### src/rtl/peak_result_avg_pkg.sv
// ----------------------------------------------------------------------------
// peak_result_avg_pkg
// Shared types and helpers for the peak result averager:
//   - state_t      : averager FSM states (ACCUM, DIV, MUL, OUT)
//   - sum_width()  : width of an accumulator holding 2^log2 samples
//   - cnt_width()  : width of the frame counter (must hold 2^log2 itself)
//   - DROP_CNT_MAX : saturation value of the dropped-frame counter
// ----------------------------------------------------------------------------
package peak_result_avg_pkg;

    typedef enum logic [1:0] {
        ACCUM = 2'd0,
        DIV   = 2'd1,
        MUL   = 2'd2,
        OUT   = 2'd3
    } state_t;

    localparam logic [7:0] DROP_CNT_MAX = 8'd255;

    function automatic int unsigned sum_width(input int unsigned base_w,
                                              input int unsigned log2);
        return base_w + log2;
    endfunction

    function automatic int unsigned cnt_width(input int unsigned log2);
        return log2 + 1;
    endfunction

endpackage

### src/rtl/peak_result_avg_if.sv
// ----------------------------------------------------------------------------
// peak_result_avg_if
// Result handshake between the averager and the display/UART stage.
//   m_valid : averaged result available          (master -> slave)
//   m_ready : consumer accepts the result        (slave  -> master)
//   m_amp   : averaged amplitude, AMP_WIDTH      (master -> slave)
//   m_bin   : averaged bin, ADDR_WIDTH           (master -> slave)
//   m_freq  : m_bin * BIN_HZ, FREQ_WIDTH         (master -> slave)
// ----------------------------------------------------------------------------
interface peak_result_avg_if #(
    parameter int unsigned AMP_WIDTH  = 25,
    parameter int unsigned ADDR_WIDTH = 11,
    parameter int unsigned FREQ_WIDTH = 32
) ();
    logic                  m_valid;
    logic                  m_ready;
    logic [AMP_WIDTH-1:0]  m_amp;
    logic [ADDR_WIDTH-1:0] m_bin;
    logic [FREQ_WIDTH-1:0] m_freq;

    modport master (output m_valid, output m_amp, output m_bin, output m_freq,
                    input  m_ready);
    modport slave  (input  m_valid, input  m_amp, input  m_bin, input  m_freq,
                    output m_ready);
endinterface

### src/rtl/peak_result_avg_rnd_shift.sv
// ----------------------------------------------------------------------------
// rnd_shift
// Round-half-up right shift: dout = (din + 2^(SHIFT-1)) >> SHIFT, or a plain
// copy when SHIFT = 0. din carries SHIFT extra headroom bits, so the rounded
// result always fits in WIDTH bits (max sum is 2^SHIFT*(2^WIDTH-1)).
//   din  : WIDTH+SHIFT-bit sum
//   dout : WIDTH-bit rounded quotient
// ----------------------------------------------------------------------------
module rnd_shift
    import peak_result_avg_pkg::*;
#(
    parameter int unsigned WIDTH = 8,
    parameter int unsigned SHIFT = 0
) (
    input  logic [WIDTH+SHIFT-1:0] din,
    output logic [WIDTH-1:0]       dout
);
    generate
        if (SHIFT == 0) begin : g_copy
            assign dout = din;
        end else begin : g_round
            localparam logic [WIDTH+SHIFT-1:0] HALF = (WIDTH+SHIFT)'(1) << (SHIFT-1);
            logic [WIDTH+SHIFT-1:0] rsum;
            assign rsum = din + HALF;
            assign dout = WIDTH'(rsum >> SHIFT);
        end
    endgenerate
endmodule

### src/rtl/peak_result_avg.sv
// ----------------------------------------------------------------------------
// peak_result_avg
// Averages 2^AVG_LOG2 non-DC peak results (amplitude + bin), converts the
// averaged bin to Hz and holds the result on a valid/ready handshake. Frames
// arriving while a result is being formed or is pending are dropped and
// counted (saturating).
// Ports:
//   clk, rst_n  : clock, asynchronous active-low reset
//   root_valid  : one-cycle frame strobe
//   root_result : frame amplitude (AMP_WIDTH)
//   peak_addr   : frame peak bin (ADDR_WIDTH)
//   clear       : synchronous flush of sums and pending result, zeroes drop_cnt
//   m           : result handshake (peak_result_avg_if.master)
//   drop_cnt    : saturating dropped-frame count
// Build option: define PEAK_RESULT_AVG_FOLD_EN to fold mirror bins
// (bin >= 2^(ADDR_WIDTH-1) becomes 2^ADDR_WIDTH - bin) before use.
// ----------------------------------------------------------------------------
module peak_result_avg
    import peak_result_avg_pkg::*;
#(
    parameter int unsigned ADDR_WIDTH = 11,
    parameter int unsigned AMP_WIDTH  = 25,
    parameter int unsigned AVG_LOG2   = 3,
    parameter int unsigned BIN_HZ     = 1000,
    parameter int unsigned FREQ_WIDTH = 32
) (
    input  logic                  clk,
    input  logic                  rst_n,
    input  logic                  root_valid,
    input  logic [AMP_WIDTH-1:0]  root_result,
    input  logic [ADDR_WIDTH-1:0] peak_addr,
    input  logic                  clear,
    peak_result_avg_if.master     m,
    output logic [7:0]            drop_cnt
);
    localparam int unsigned AMP_SUM_W = sum_width(AMP_WIDTH, AVG_LOG2);
    localparam int unsigned BIN_SUM_W = sum_width(ADDR_WIDTH, AVG_LOG2);
    localparam int unsigned CNT_W     = cnt_width(AVG_LOG2);
    localparam int unsigned PROD_W    = ADDR_WIDTH + 32;
    localparam logic [CNT_W-1:0] LAST_CNT = CNT_W'((1 << AVG_LOG2) - 1);

    state_t                 state, state_nxt;
    logic [AMP_SUM_W-1:0]   amp_sum;
    logic [BIN_SUM_W-1:0]   bin_sum;
    logic [CNT_W-1:0]       frame_cnt;
    logic [ADDR_WIDTH-1:0]  bin_eff;
    logic [AMP_WIDTH-1:0]   amp_avg;
    logic [ADDR_WIDTH-1:0]  bin_avg;
    logic [PROD_W-1:0]      prod;
    logic                   acc_en, sum_clr, ld_avg, ld_freq, drop_ev;

`ifdef PEAK_RESULT_AVG_FOLD_EN
    assign bin_eff = peak_addr[ADDR_WIDTH-1] ? (~peak_addr + ADDR_WIDTH'(1)) : peak_addr;
`else
    assign bin_eff = peak_addr;
`endif

    rnd_shift #(.WIDTH(AMP_WIDTH),  .SHIFT(AVG_LOG2)) u_amp_shift (.din(amp_sum), .dout(amp_avg));
    rnd_shift #(.WIDTH(ADDR_WIDTH), .SHIFT(AVG_LOG2)) u_bin_shift (.din(bin_sum), .dout(bin_avg));

    // Product is taken from the m_bin registered in DIV.
    assign prod      = PROD_W'(m.m_bin) * PROD_W'(BIN_HZ);
    assign m.m_valid = (state == OUT);
    assign drop_ev   = root_valid && !clear && (state != ACCUM);

    always_comb begin
        state_nxt = state;
        acc_en    = 1'b0;
        sum_clr   = 1'b0;
        ld_avg    = 1'b0;
        ld_freq   = 1'b0;
        if (clear) begin
            state_nxt = ACCUM;
            sum_clr   = 1'b1;
        end else begin
            case (state)
                ACCUM: begin
                    // DC frames are discarded silently.
                    if (root_valid && (bin_eff != '0)) begin
                        acc_en = 1'b1;
                        if (frame_cnt == LAST_CNT) state_nxt = DIV;
                    end
                end
                DIV: begin
                    ld_avg    = 1'b1;
                    state_nxt = MUL;
                end
                MUL: begin
                    ld_freq   = 1'b1;
                    state_nxt = OUT;
                end
                OUT: begin
                    if (m.m_ready) begin
                        sum_clr   = 1'b1;
                        state_nxt = ACCUM;
                    end
                end
                default: state_nxt = ACCUM;
            endcase
        end
    end

    always_ff @(posedge clk or negedge rst_n) begin
        if (!rst_n) begin
            state <= ACCUM;
        end else begin
            state <= state_nxt;
        end
    end

    always_ff @(posedge clk or negedge rst_n) begin
        if (!rst_n) begin
            amp_sum   <= '0;
            bin_sum   <= '0;
            frame_cnt <= '0;
            m.m_amp   <= '0;
            m.m_bin   <= '0;
            m.m_freq  <= '0;
            drop_cnt  <= '0;
        end else begin
            if (sum_clr) begin
                amp_sum   <= '0;
                bin_sum   <= '0;
                frame_cnt <= '0;
            end else if (acc_en) begin
                amp_sum   <= amp_sum + AMP_SUM_W'(root_result);
                bin_sum   <= bin_sum + BIN_SUM_W'(bin_eff);
                frame_cnt <= frame_cnt + CNT_W'(1);
            end
            if (ld_avg) begin
                m.m_amp <= amp_avg;
                m.m_bin <= bin_avg;
            end
            if (ld_freq) begin
                m.m_freq <= FREQ_WIDTH'(prod);
            end
            if (clear) begin
                drop_cnt <= '0;
            end else if (drop_ev && (drop_cnt != DROP_CNT_MAX)) begin
                drop_cnt <= drop_cnt + 8'd1;
            end
        end
    end

endmodule

### src/flat_wrapper.sv
// flat-port wrapper written by rule: the top's interface ports become plain ports
module peak_result_avg_flat import peak_result_avg_pkg::*;
#(
    parameter int unsigned ADDR_WIDTH = 11,
    parameter int unsigned AMP_WIDTH  = 25,
    parameter int unsigned AVG_LOG2   = 3,
    parameter int unsigned BIN_HZ     = 1000,
    parameter int unsigned FREQ_WIDTH = 32
)
  (clk, rst_n, root_valid, root_result, peak_addr, clear, drop_cnt, m_m_valid, m_m_amp, m_m_bin, m_m_freq, m_m_ready);
  peak_result_avg_if #(.AMP_WIDTH(AMP_WIDTH), .ADDR_WIDTH(ADDR_WIDTH), .FREQ_WIDTH(FREQ_WIDTH)) m_i ();
  input  logic clk;
  input  logic rst_n;
  input  logic root_valid;
  input  logic [AMP_WIDTH-1:0] root_result;
  input  logic [ADDR_WIDTH-1:0] peak_addr;
  input  logic clear;
  output logic [7:0] drop_cnt;
  output wire logic [$bits(m_i.m_valid)-1:0] m_m_valid;
  output wire logic [$bits(m_i.m_amp)-1:0] m_m_amp;
  output wire logic [$bits(m_i.m_bin)-1:0] m_m_bin;
  output wire logic [$bits(m_i.m_freq)-1:0] m_m_freq;
  input wire logic [$bits(m_i.m_ready)-1:0] m_m_ready;
  assign m_m_valid = m_i.m_valid;
  assign m_m_amp = m_i.m_amp;
  assign m_m_bin = m_i.m_bin;
  assign m_m_freq = m_i.m_freq;
  assign m_i.m_ready = m_m_ready;
  peak_result_avg #(.ADDR_WIDTH(ADDR_WIDTH), .AMP_WIDTH(AMP_WIDTH), .AVG_LOG2(AVG_LOG2), .BIN_HZ(BIN_HZ), .FREQ_WIDTH(FREQ_WIDTH)) u_core (.clk(clk), .rst_n(rst_n), .root_valid(root_valid), .root_result(root_result), .peak_addr(peak_addr), .clear(clear), .m(m_i), .drop_cnt(drop_cnt));
endmodule
### config.mk
export PLATFORM = asap7
export DESIGN_NAME = peak_result_avg_flat
export DESIGN_NICKNAME = d
export VERILOG_FILES = /design/src/rtl/peak_result_avg_pkg.sv /design/src/rtl/peak_result_avg_if.sv /design/src/rtl/peak_result_avg_rnd_shift.sv /design/src/rtl/peak_result_avg.sv /design/src/flat_wrapper.sv
export SDC_FILE = /design/constraint.sdc
export NUM_CORES = 1
export LEC_CHECK = 0
export ABC_CLOCK_PERIOD_IN_PS = 2220
export CAP_MARGIN = 20
export CORE_AREA = 1 1 22 18
export CORNER = TC
export CTS_CLUSTER_SIZE = 24
export DETAILED_ROUTE_END_ITERATION = 8
export DIE_AREA = 0 0 23 19
export DONT_BUFFER_PORTS = 1
export PLACE_DENSITY = 0.62
export SYNTH_ARGS = -nofsm -noshare
export SYNTH_HDL_FRONTEND = slang
export SYNTH_SLANG_ARGS = --single-unit
### constraint.sdc
# times in ps, capacitances in fF
create_clock -name clk -period 2220 [get_ports clk]
set_input_delay 111 -clock clk [delete_from_list [all_inputs] [get_ports clk]]
set_output_delay 111 -clock clk [all_outputs]
set_load 10 [all_outputs]
## After elaboration in Yosys (flattened, before gate mapping)

Index checks and enable logic that the tools add are counted.

| storage, ports and cells | value |
|---|---|
| register bits | 110 |
| bits of input ports | 41 |
| output and inout bits | 77 |
| logic and storage cells | 57 |

| cells by class | value |
|---|---|
| add/subtract/negate cells | 6 |
| multiply operators | 1 |
| equality and inequality tests | 8 |
| muxes and demuxes | 23 |
| reduce and logical (&&, ||, !) cells | 11 |

Operators with widths:

| operator | number |
|---|---|
| 2-to-1 mux 28 bit | 2 |
| adder 28 x 25 -> 28 bit | 1 |
| adder 28 x 3 -> 28 bit (second input constant) | 1 |
| 2-to-1 mux 14 bit | 2 |
| multiplier 11 x 7 -> 18 bit (second input constant) | 1 |
| 2-to-1 mux 8 bit | 2 |
| adder 14 x 11 -> 14 bit | 1 |
| adder 14 x 3 -> 14 bit (second input constant) | 1 |
| nonzero test 11 bit | 1 |
| 2-to-1 mux 1 bit | 10 |
| != test 3 x 2 -> 1 bit (second input constant) | 3 |
| adder 8 x 1 -> 8 bit (second input constant) | 1 |
| 2-to-1 mux 2 bit | 4 |
| 2-to-1 mux 4 bit | 2 |
| != test 8 bit (second input constant) | 1 |
| case mux 2 bit (4 select lines) | 1 |
| nonzero test 2 bit | 3 |
| adder 4 x 1 -> 4 bit (second input constant) | 1 |
| == test 2 bit (second input constant) | 2 |
| == test 4 x 3 -> 1 bit (second input constant) | 1 |
| logical AND 1 bit | 4 |
| AND reduction 3 bit | 1 |
| == test 2 x 1 -> 1 bit (second input constant) | 1 |
| logical NOT 2 bit | 1 |
| logical NOT 1 bit | 1 |

## Longest topological paths before layout

Gate-level depths: netlist of run 1.

| logic depth | value |
|---|---|
| word-level depth | 7 |
| depth in mapped cells | 18 |
| depth with buffers taken out | 17 |

## Modules after synthesis

A second synthesis of run 1 with hierarchy kept.

| unflattened totals | value |
|---|---|
| cells, all modules | 1,043 |
| area total of the unflattened synthesis | 136.760 um2 |

Modules (own cells, without submodules):

| module | times used | cells an instance | area an instance (um2) | sequential area each (um2) |
|---|---|---|---|---|
| peak_result_avg | 1 | 955 | 125.330 | 41.699 |
| rnd_shift (u_core.u_amp_shift) | 1 | 66 | 8.296 | 0.000 |
| rnd_shift (u_core.u_bin_shift) | 1 | 22 | 3.135 | 0.000 |

## Worst setup path after synthesis of run 1

No wires, ideal clock.

| path | value |
|---|---|
| path kind | reg2reg |
| start point | register, netlist name u_core.m.m_bin[2] |
| end point | register, netlist name u_core.m.m_freq[20] |
| setup time | 28.5 ps |
| arrival time | 787.3 ps |
| data required time | 2,191.5 ps |
| path slack | 1,404.2 ps |
| cell stages (with the launch flop) | 19 |
| buffers on the path | 2 |
| path through | DFFASRHQNx1 > BUFx2 > INVx1 > FAx1 > INVx1 > FAx1 > FAx1 > FAx1 > BUFx2 > MAJx2 > AO21x1 > OA211x2 > OR3x1 > AO32x1 > NAND3x1 > AO221x1 > NAND3x1 > MAJx2 > AOI22x1 |

| between the ends | value |
|---|---|
| cells in the longest elaborated chain, start to end | 1 |

RTL lines:

| what | RTL line | source |
|---|---|---|
| multiplier 11 x 7 -> 18 bit | peak_result_avg.sv:62 | `assign prod = PROD_W'(m.m_bin) * PROD_W'(BIN_HZ);` |

No other way between the ends.
A chain may end at the register's enable or synchronous reset.

## Worst setup path in the final report of run 1

| path | value |
|---|---|
| start point | register, netlist name u_core.m.m_bin[3] |
| end point | register, netlist name u_core.m.m_freq[20] |

| between the ends | value |
|---|---|
| cells in the longest elaborated chain, start to end | 1 |

RTL lines:

| what | RTL line |
|---|---|
| multiplier 11 x 7 -> 18 bit | peak_result_avg.sv:62 |

No other way between the ends.

==> results of run 1 <==
worst paths after layout:
| path | cells past startpoint | endpoint | slack (ps) |
|---|---|---|---|
| max | 16 | u_core.m.m_freq[20] | 1302 |
| min | 0 | u_core.m.m_amp[9] | 15 |
| max reg2reg | 16 | u_core.m.m_freq[20] | 1302 |
| min reg2reg | 1 | u_core.m.m_freq[20] | 59 |
| max in group asynchronous | 0 | u_core.amp_sum[23] | 2138 |
| min in group clk | 1 | u_core.state[0] | 24 |
cells by family (layout without fill, tap and decap cells):
| logic type | after synthesis | after routing | share of synthesized area, % |
|---|---|---|---|
| AND/OR/NAND/NOR | 341 | 341 | 22.2 |
| AO/OA/AOI/OAI | 253 | 253 | 19.6 |
| buffers and inverters | 228 | 179 | 8.63 |
| flip-flops | 110 | 110 | 30.0 |
| XOR/XNOR | 98 | 98 | 11.3 |
| adder cells (fa/ha/maj) | 69 | 69 | 8.29 |
| other | 2 | 124 | 0.0629 |
power groups by stage:
stage,Sequential [mW],Combinational (mW),Clock (mW)
3_3_place_gp,0.0691,0.139,0
3_5_place_dp,0.0693,0.140,0
5_1_grt,0.0687,0.146,0.0354
6_report,0.0677,0.140,0.0328
4_1_cts,0.0678,0.140,0.0337
2_1_floorplan,0.0630,0.138,0
Yosys cell counts, drive strengths merged, types with 3 or more instances:
master / instances / area [µm²]
INV: 160 / 7.00
DFFASRHQN: 110 / 41.7
AO21: 109 / 9.55
AND3: 76 / 6.65
XNOR2: 73 / 11.7
BUF: 68 / 5.00
NAND2: 68 / 5.95
AND2: 60 / 5.25
OAI21: 46 / 5.37
OR3: 42 / 3.67
MAJ: 35 / 4.59
OA21: 35 / 3.57
FA: 34 / 6.94
NOR2: 33 / 2.89
OR2: 29 / 2.54
XOR2: 25 / 4.01
OA211: 15 / 1.75
OR4: 14 / 1.43
AOI21: 11 / 1.28
AO22: 10 / 1.31
AO221: 8 / 1.17
AND5: 6 / 0.700
AOI22: 6 / 0.875
NAND3: 5 / 0.802
AOI211: 4 / 0.700
OR5: 4 / 0.467
AND4: 3 / 0.306
AO211: 3 / 0.700
per-layer routing:
metal  vias to the layer above  wire length [µm]  track usage, %
M1                        3562                 -               -
M2                        5257              1170            19.2
M3                         456              1240            13.8
M4                         108               274            3.07
M5                           2               126            2.28
M6                           0                 0               0
M7                           -                 0               0
state kept, by name, indices dropped and copies added, names as in the netlist:
signal	count
u_core.amp_sum	28
u_core.m.m_bin	11
u_core.frame_cnt	4
u_core.m.m_freq	18
u_core.m.m_amp	25
u_core.bin_sum	14
u_core.state	2
u_core.drop_cnt	8
layout by cell type (no fill, tap or decap), types with 5 or more instances in the layout:
| cell type | instances |
|---|---|
| INVx1 | 160 |
| DFFASRHQNx1 | 110 |
| TIEHIx1 | 110 |
| AO21x1 | 108 |
| AND3x1 | 76 |
| XNOR2x2 | 73 |
| NAND2x1 | 68 |
| AND2x2 | 60 |
| OAI21x1 | 46 |
| OR3x1 | 42 |
| OA21x2 | 35 |
| MAJx2 | 35 |
| FAx1 | 34 |
| NOR2x1 | 33 |
| OR2x2 | 29 |
| XOR2x2 | 25 |
| OA211x2 | 15 |
| OR4x1 | 14 |
| TIELOx1 | 14 |
| AOI21x1 | 11 |
| AO22x1 | 10 |
| BUFx4 | 9 |
| AO221x1 | 8 |
| AOI22x1 | 6 |
| AND5x1 | 6 |
| NAND3x1 | 5 |
cell type report:
type	count	area share, %
multi-input cells	761	58.7
flip-flops and latches	110	28.7
inverters	160	4.82
tie cells	124	3.74
well taps	124	2.49
clock buffers	10	0.753
clock inverters	6	0.562
repair buffers	3	0.181
per-stage QoR:
stage / hold slack (ps) / area (µm²)
detailed placement: 58.4 / 143
CTS: 12.3 / 145
global placement: 59.3 / 143
global route: 6.23 / 145
floorplan: 55.2 / 144
finish: 15.5 / 145
worst max-delay path, cell delays in order (launching register included):
cell and delay, ps:
DFFASRHQNx1 100, INVx1 116, FAx1 77, INVx1 27, FAx1 61, FAx1 72
FAx1 146, MAJx2 55, AO21x1 25, OA211x2 39, OR3x1 35, AO32x1 36
NAND3x1 22, AO221x1 32, NAND3x1 12, MAJx2 29, AOI22x1 14
==> flow_summary.json, run 1 <==
{
  "routed_wl_um": 2810,
  "grt_pass1_wl_um": 4380,
  "clkPwrFrac_pct": 13.7,
  "switching_power_uw": 112,
  "finalNetCount": 1244,
  "end_kind": "flip-flop",
  "netSwitchingFraction_pct": 46.5,
  "internal-power_uw": 129,
  "cp_max_fo": 10,
  "synth.distinct_cells": 39,
  "seqCellArea_um2": 41.7,
  "grt_max_degree": 111,
  "fin_tns_setup_ps": 0,
  "area_growth_pct": 4.40,
  "initial_core_util_pct": 39.6,
  "start_kind": "flip-flop",
  "clock_sinks": 110,
  "utilization_pct": 41.4,
  "vdd_drop_max_v": 0.000594,
  "cts_hold_buf": 0,
  "fillers": 1849,
  "rsz0062_at_grt": "false",
  "syn_area_per_cell_um2": 0.126,
  "syn_area_um2": 139,
  "finalSetupViolations": 0,
  "clock.fmax_ghz": 1.09,
  "drtPass1Iterations": 4,
  "place_hpwl_um": 2160,
  "p_comb_share_pct": 58.2,
  "fp.coreArea_um2": 351,
  "io_pins": 118,
  "final.min_clock_period_ps": 918,
  "async_flop_share_pct": 100,
  "p_per_area_nw_per_um2": 1660,
  "setup_ws_ps": 1302,
  "track_usage_pct": 7.77,
  "stdcell_count": 1298,
  "hold_class": "input port to async pin",
  "cts_resized": 0,
  "p_seq_share_pct": 28.2,
  "power_uw": 240,
  "h-tree-depth": 3,
  "clk_pin_slew_worst_paths_ps": 33,
  "fp.dieArea_um2": 437,
  "maxSlewViolCount": 0,
  "arrival_ps": 973,
  "first_iter_violations": 199,
  "p_leak_nw": 103,
  "cts_setup_buffers": 0,
  "post_drt_wl_per_cell_um": 2.16,
  "outcome": "complete, no violations",
  "antenna_left": 0,
  "synth-main-ff-cell": "DFFASRHQNx1",
  "place_congestion": 0.550,
  "ctsLongestPathBuffers": 2,
  "die_w_um": 23,
  "worstReg2RegStart": "u_core.m.m_bin[3]",
  "critical_path_class": "flip-flop to flip-flop",
  "pre_cts_ws_ps": 1309,
  "die_height_um": 19,
  "grt_overflow": 0,
  "vias": 9385,
  "multi_input_area_um2": 85.3,
  "cts_tree": "built",
  "dp.cells": 1282,
  "rows": 62,
  "routed_via_density": 7.23,
  "cap_violations": 0,
  "yosysWarningCount": 1,
  "cts_inserted_buffers": 9,
  "cts-root-buf": "BUFx4",
  "clock_latency_ps": 74,
  "portBuffers": 0,
  "skew_ps": 5.59,
  "fin_crit_sh_pct": 41.4,
  "synth_seq_cells": 110,
  "synthCells": 1101,
  "crit_required_ps": 2274,
  "tightest_slew_ps": 249,
  "route.detailed.drc": 0,
  "n_antenna_cell": 0,
  "drive_above_1_share_pct": 25.5,
  "slew_headroom_pct": 22.1,
  "grt_pass1_vias": 8434,
  "critPathLaunch": "u_core.m.m_bin[3]",
  "hold_viol_final": 0,
  "yosysSeqAreaShare_pct": 30.0
}
(Power assumes the default switching activity.)
==> run 2, diff against run 1 <==
ABC_CLOCK_PERIOD_IN_PS = 900   (was 2220)
clock period = 900 ps   (was 2220 ps; I/O delays follow)
==> run 2 against run 1 <==
Design area is 2.5% higher; non-clock buffer count is 43 higher; clock skew is 0.27 ps lower; core utilization is 1.0 points higher; register-to-register slack worse by 1200 ps; flip-flop and latch count stayed put; die area stayed put; first-iteration DRC count is 6.0% higher; critical path type unchanged; largest cell class unchanged.
==> flow_summary.json, run 2 (synthesized netlist as in run 1, its figures left out) <==
{
  "io_pins": 118,
  "crit_top_cell": "FAx1",
  "h-tree-depth": 3,
  "die_height_um": 19,
  "slowest_delay_ps": 128,
  "clock_latency_ps": 72,
  "outcome": "complete, no violations",
  "portBuffers": 0,
  "n_antenna_cell": 0,
  "cts_inserted_buffers": 9,
  "fin_crit_sh_pct": 92.8,
  "reg_top3": "u_core.amp_sum (28), u_core.m.m_amp (25), u_core.m.m_freq (18)",
  "skew_ps": 5.33,
  "grt_pass1_wl_um": 4490,
  "rows": 62,
  "critical_path.top_delay_family": "adder cells",
  "vdd_drop_max_v": 0.00151,
  "tightest_slew_ps": 251,
  "first_iter_violations": 211,
  "fp.dieArea_um2": 437,
  "clk_pin_slew_worst_paths_ps": 33,
  "fp.coreArea_um2": 351,
  "fin_area_um2": 149,
  "drtPass1Iterations": 4,
  "finalSetupViolations": 0,
  "place_congestion": 0.544,
  "initial_core_util_pct": 39.6,
  "place_hpwl_um": 2170,
  "start_kind": "flip-flop",
  "post_drt_wl_per_cell_um": 2.15,
  "layout_common_cells": "INVx1 (160), DFFASRHQNx1 (110), TIEHIx1 (110)",
  "rsz0062_at_grt": "false",
  "grt_max_degree": 111,
  "cp_max_fo": 10,
  "ctsLongestPathBuffers": 2,
  "cp_num_buf_inv": 5,
  "finalNetCount": 1287,
  "routed_wl_um": 2880,
  "clock_sinks": 110,
  "drive_above_1_share_pct": 28.1,
  "arrival_ps": 887,
  "cpMaxStageDelayCell": "FAx1",
  "grt_overflow": 0,
  "slew_headroom_pct": 21.4,
  "area_growth_pct": 7.00,
  "maxSlewViolCount": 0,
  "track_usage_pct": 7.93,
  "largest_reg_flops": 28,
  "p_per_area_nw_per_um2": 4090,
  "end_kind": "flip-flop",
  "cts_tree": "built",
  "routed_via_density": 7.19,
  "hold_viol_final": 0,
  "crit_chain": "BUFx3 > INVx1 > BUFx3 > FAx1 > INVx1 > FAx1 > FAx1 > FAx1 > INVx1 > AOI22x1 > OA211x2 > OR3x1 > AO32x1 > NAND3x1 > AO221x1 > NAND3x1 > MAJx2 > AOI22x1",
  "crit_required_ps": 952,
  "antenna_left": 0,
  "final.min_clock_period_ps": 835,
  "postPlaceCellArea_um2": 144,
  "vias": 9642,
  "fin_tns_setup_ps": 0,
  "die_w_um": 23,
  "top_register": "u_core.amp_sum",
  "grt_pass1_vias": 8578,
  "cap_violations": 0,
  "p_leak_nw": 108,
  "hold_class": "input port to flip-flop",
  "clock.fmax_ghz": 1.20,
  "final_common_cell": "INVx1",
  "cts-root-buf": "BUFx4",
  "route.detailed.drc": 0,
  "critical_path_class": "flip-flop to flip-flop"
}
[run 2: cell types whose count changed in the layout (fill, tap and decap cells not counted)]
cell / previous run / this run
BUFx10: 0 / 2
BUFx2: 0 / 32
BUFx8: 1 / 2
BUFx3: 3 / 13
INVx5: 2 / 0
CKINVDCx6p67: 0 / 1
CKINVDCx8: 1 / 0
[run 2: through the flow]
stage	cells	power [mW]	setup WS, ps	util (%)	hold slack [ps]
floorplan	1223	0.496	84.2	-	23.8
global placement	1292	0.515	87.3	41.1	33.6
detailed placement	1292	0.517	70.4	41.1	33.3
CTS	1337	0.610	63.6	42.3	0.176
global route	1341	0.633	18.0	42.4	0.373
finish	1341	0.608	65.1	42.4	6.80
[run 2: tightest hold or removal path: stages]
cell    delay, ps
BUFx2          17
AO21x1         20
AND3x1         16
[run 2: final timing paths]
kind	from	end	slack, ps	cells past startpoint
max reg2reg	u_core.m.m_bin[3]	u_core.m.m_freq[20]	65	18
min reg2reg	u_core.m.m_freq[20]	u_core.m.m_freq[20]	56	1
max	u_core.m.m_bin[3]	u_core.m.m_freq[20]	65	18
min	root_valid	u_core.drop_cnt[0]	7	3
max in group asynchronous	rst_n	u_core.amp_sum[11]	810	3
min in group asynchronous	rst_n	u_core.m.m_amp[8]	14	3
[run 2: repair_timing]
item,CTS,global route
hold buffers,29,4
setup buffers,0,0
endpoints found under the hold margin,138,19
[run 2: per-layer routing]
| layer | global-route usage (%) | vias up | share of wire (%) | routed length (µm) |
|---|---|---|---|---|
| M4 | 2.91 | 99 | 9.5 | 272 |
| M6 | 0 | 0 | 0 | 0 |
| M2 | 20.1 | 5418 | 42 | 1220 |
| M1 | - | 3649 | - | - |
| M7 | 0 | - | 0 | 0 |
| M5 | 2.14 | 0 | 3.8 | 109 |
| M3 | 14.0 | 476 | 44 | 1280 |
[run 2: layout make-up]
type | count | area [µm²]
multi-input cells | 761 | 85.3
clock buffers | 12 | 1.50
repair buffers | 46 | 3.65
fillers | 1776 | 202
inverters | 160 | 7.00
tie cells | 124 | 5.42
clock inverters | 4 | 0.642
well taps | 124 | 3.62
flip-flops and latches | 110 | 41.7
[run 2: power breakdown]
part           total (mW)  leakage (nW)  internal, mW  switching (mW)
Sequential          0.167          16.9         0.133          0.0332
Combinational       0.354          88.1         0.161           0.193
Clock              0.0877          2.46        0.0341          0.0536
Total               0.608           108         0.328           0.280
==> run 3, diff against run 2 <==
ABC_AREA = 1   (was not set)
CORE_AREA = 1 1 21.3 17.5   (was 1 1 22 18)
DIE_AREA = 0 0 22.3 18.5   (was 0 0 23 19)
SLEW_MARGIN = 40   (was not set)
==> run 3 against run 2 <==
Flip-flop and latch count stayed put; largest power group unchanged; setup slack better by 70 ps; via count is 9.1% lower; area after synthesis is 6.4% lower; sequential share of layout area is 1.3 points higher; first-iteration DRC count is 24% lower; clock-buffer cell count is 3 lower; non-clock buffer count is 7 lower; die area is 5.6% lower.
==> flow_summary.json, run 3 <==
{
  "outcome": "complete, no violations",
  "yosysTopAreaCell": "DFFASRHQNx1",
  "io_pins": 118,
  "synthSimpleGateAreaFrac_pct": 22.2,
  "syn_area_per_cell_um2": 0.125,
  "hold_class": "input port to flip-flop",
  "synth_comb_area_leader": "simple AND/OR/NAND/NOR gates",
  "synth.distinct_cells": 43,
  "multi_input_area_um2": 75.6,
  "vias": 8767,
  "worstReg2RegStart": "u_core.m.m_bin[2]",
  "final_common_cell": "INVx1",
  "switching_power_uw": 533,
  "end_kind": "flip-flop",
  "fillers": 1737,
  "clock_sinks": 110,
  "final.min_clock_period_ps": 765,
  "crit_required_ps": 953,
  "grt_overflow": 0,
  "p_per_area_nw_per_um2": 7120,
  "cts_hold_buf": 17,
  "cpMaxStageDelayCell": "DFFASRHQNx1",
  "yosysMostFrequentCell": "INVx1",
  "track_usage_pct": 7.83,
  "die_height_um": 18.5,
  "fin_tns_setup_ps": 0,
  "place_congestion": 0.545,
  "synth_compound_area_share_pct": 20.2,
  "fin_crit_sh_pct": 85.0,
  "critical_path_class": "flip-flop to flip-flop",
  "reg2reg_depth": 18,
  "area_growth_pct": 9.22,
  "ctsLongestPathBuffers": 2,
  "power_mw": 1.01,
  "grt_pass1_vias": 8149,
  "p_leak_nw": 100,
  "route.detailed.drc": 0,
  "fp.coreArea_um2": 328,
  "portBuffers": 0,
  "largest_reg_flops": 28,
  "synth_top_area_share_pct": 32.0,
  "synth_seq_cells": 110,
  "drive_above_1_share_pct": 22.5,
  "synthTopCellsByArea": "DFFASRHQNx1 (32%), INVx1 (7.1%), NOR2x1 (6.7%), XOR2x2 (6.5%), FAx1 (5.3%)",
  "crit_chain": "INVx1 > FAx1 > INVx1 > FAx1 > FAx1 > FAx1 > INVx1 > NAND2x1 > NAND2x1 > OR2x2 > AOI22x1 > AOI21x1 > NOR2x1 > OAI21x1 > INVx1 > AOI21x1 > OA21x2 > AO22x1",
  "critical_path.top_delay_family": "adder cells",
  "netSwitchingFraction_pct": 52.7,
  "finalNetCount": 1250,
  "syn_area_um2": 130,
  "synth-main-ff-cell": "DFFASRHQNx1",
  "cts_tree": "built",
  "routed_via_density": 6.74,
  "cts-root-buf": "BUFx4",
  "clock_latency_ps": 72,
  "seqCellArea_um2": 41.7,
  "holdPathEnd": "u_core.drop_cnt[3]",
  "cts_setup_buffers": 0,
  "yosysSeqAreaShare_pct": 32.0,
  "grt_max_degree": 111,
  "p_seq_share_pct": 18.3,
  "initial_core_util_pct": 39.7,
  "place_hpwl_um": 1980,
  "synthXorXnorAreaFrac_pct": 10.2,
  "hold_viol_final": 0,
  "post_drt_wl_per_cell_um": 2.01,
  "reg_top3": "u_core.amp_sum (28), u_core.m.m_amp (25), u_core.m.m_freq (18)",
  "grt_pass1_wl_um": 4170,
  "maxSlewViolCount": 0,
  "slowest_delay_ps": 96,
  "rows": 60,
  "die_w_um": 22.3,
  "slew_headroom_pct": 43.5,
  "clk_pin_slew_worst_paths_ps": 35,
  "fp.dieArea_um2": 413,
  "synthAdderAreaFrac_pct": 5.43,
  "synth_common_cells": "INVx1 (212), DFFASRHQNx1 (110), NOR2x1 (99)",
  "cts_inserted_buffers": 9,
  "cap_violations": 0,
  "n_antenna_cell": 0,
  "h-tree-depth": 3,
  "cp_num_buf_inv": 4,
  "hold-path-cell-count": 3,
  "finalSetupViolations": 0,
  "layout_common_cells": "INVx1 (211), DFFASRHQNx1 (110), TIEHIx1 (110)",
  "first_iter_violations": 160,
  "reg2reg_slack_ps": 135,
  "utilization_pct": 43.3,
  "arrival_ps": 818,
  "rsz0062_at_grt": "false",
  "vdd_drop_max_v": 0.00772,
  "async_flop_share_pct": 100,
  "top_register": "u_core.amp_sum",
  "routed_wl_um": 2610,
  "yosysWarningCount": 1,
  "tightest_slew_ps": 181,
  "internal-power_uw": 479,
  "synthCells": 1044,
  "clock.fmax_ghz": 1.31,
  "hp-start": "clear",
  "skew_ps": 7.24,
  "clkPwrFrac_pct": 7.8,
  "drtPass1Iterations": 4,
  "antenna_left": 0,
  "start_kind": "flip-flop",
  "rr_endpoint": "u_core.m.m_freq[18]",
  "p_comb_share_pct": 73.9,
  "cp_max_fo": 8
}
## run 3: cell count changes after synthesis, sizes merged, moves of 13 or more
cell / previous run / this run
AND3: 76 / 35
AO21: 109 / 75
AO32: 1 / 22
AOI21: 11 / 33
BUF: 68 / 41
INV: 160 / 219
MAJ: 35 / 1
NOR2: 33 / 106
OA211: 15 / 2
OR2: 29 / 7
OR3: 42 / 25
XNOR2: 73 / 30
XOR2: 25 / 53
## run 3: cells by family (layout without fill, tap and decap cells)
kind of cell	Yosys count	in the layout
simple gates	315	315
buf+inv	260	274
compound gates	239	239
flops	110	110
xor+xnor	83	83
fa+ha+maj	35	35
other cells	2	124
## run 3: worst max-delay path by stage
stage	start	to	slack, ps	cells after the start
3_3_place_gp	u_core.m.m_bin[2]	u_core.m.m_freq[18]	146	18
4_1_cts	u_core.m.m_bin[2]	u_core.m.m_freq[18]	130	18
2_1_floorplan	u_core.m.m_bin[3]	u_core.m.m_freq[18]	187	19
6_report	u_core.m.m_bin[2]	u_core.m.m_freq[18]	135	18
5_1_grt	u_core.m.m_bin[2]	u_core.m.m_freq[18]	95	18
3_5_place_dp	u_core.m.m_bin[2]	u_core.m.m_freq[18]	133	18
## run 3: layout make-up
| type | instances | share of cell area (%) |
|---|---|---|
| tie cells | 124 | 3.81 |
| multi-input cells | 672 | 53.2 |
| well taps | 120 | 2.46 |
| inverters | 219 | 6.83 |
| clock buffers | 9 | 0.646 |
| flip-flops and latches | 110 | 29.3 |
| clock inverters | 7 | 0.646 |
| repair buffers | 39 | 3.11 |
## run 3: worst register-to-register path, stage delays in order (launching register included)
cell and delay, ps:
DFFASRHQNx1 96, INVx1 88, FAx1 75, INVx1 26, FAx1 63, FAx1 75, FAx1 85, INVx1 21
NAND2x1 15, NAND2x1 17, OR2x2 26, AOI22x1 17, AOI21x1 27, NOR2x1 21, OAI21x1 20, INVx1 12
AOI21x1 19, OA21x2 25, AO22x1 21
## run 3: layer usage
metal,vias to the layer above,routed length (µm),part of all wire [%],GRT usage [%]
M7,-,0,0,0
M6,0,0,0,0
M5,0,109,4.2,2.23
M4,86,244,9.4,2.51
M3,437,1140,44,14.3
M2,4900,1110,43,19.5
M1,3344,-,-,-
## run 3: power by group through the flow
stage	sequential, mW	clock (mW)	combinational (mW)
floorplan	0.181	0	0.700
global placement	0.189	0	0.731
detailed placement	0.190	0	0.744
CTS	0.186	0.0816	0.751
global route	0.188	0.0858	0.785
finish	0.186	0.0791	0.748
## run 3: metrics by stage
stage	area [µm²]	hold slack, ps	setup WS, ps	std cells
2_1_floorplan	136	23.8	187	1166
3_3_place_gp	136	28.4	146	1249
3_5_place_dp	138	29.1	133	1260
4_1_cts	141	1.72	130	1293
5_1_grt	142	0.239	94.6	1300
6_report	142	4.73	135	1300
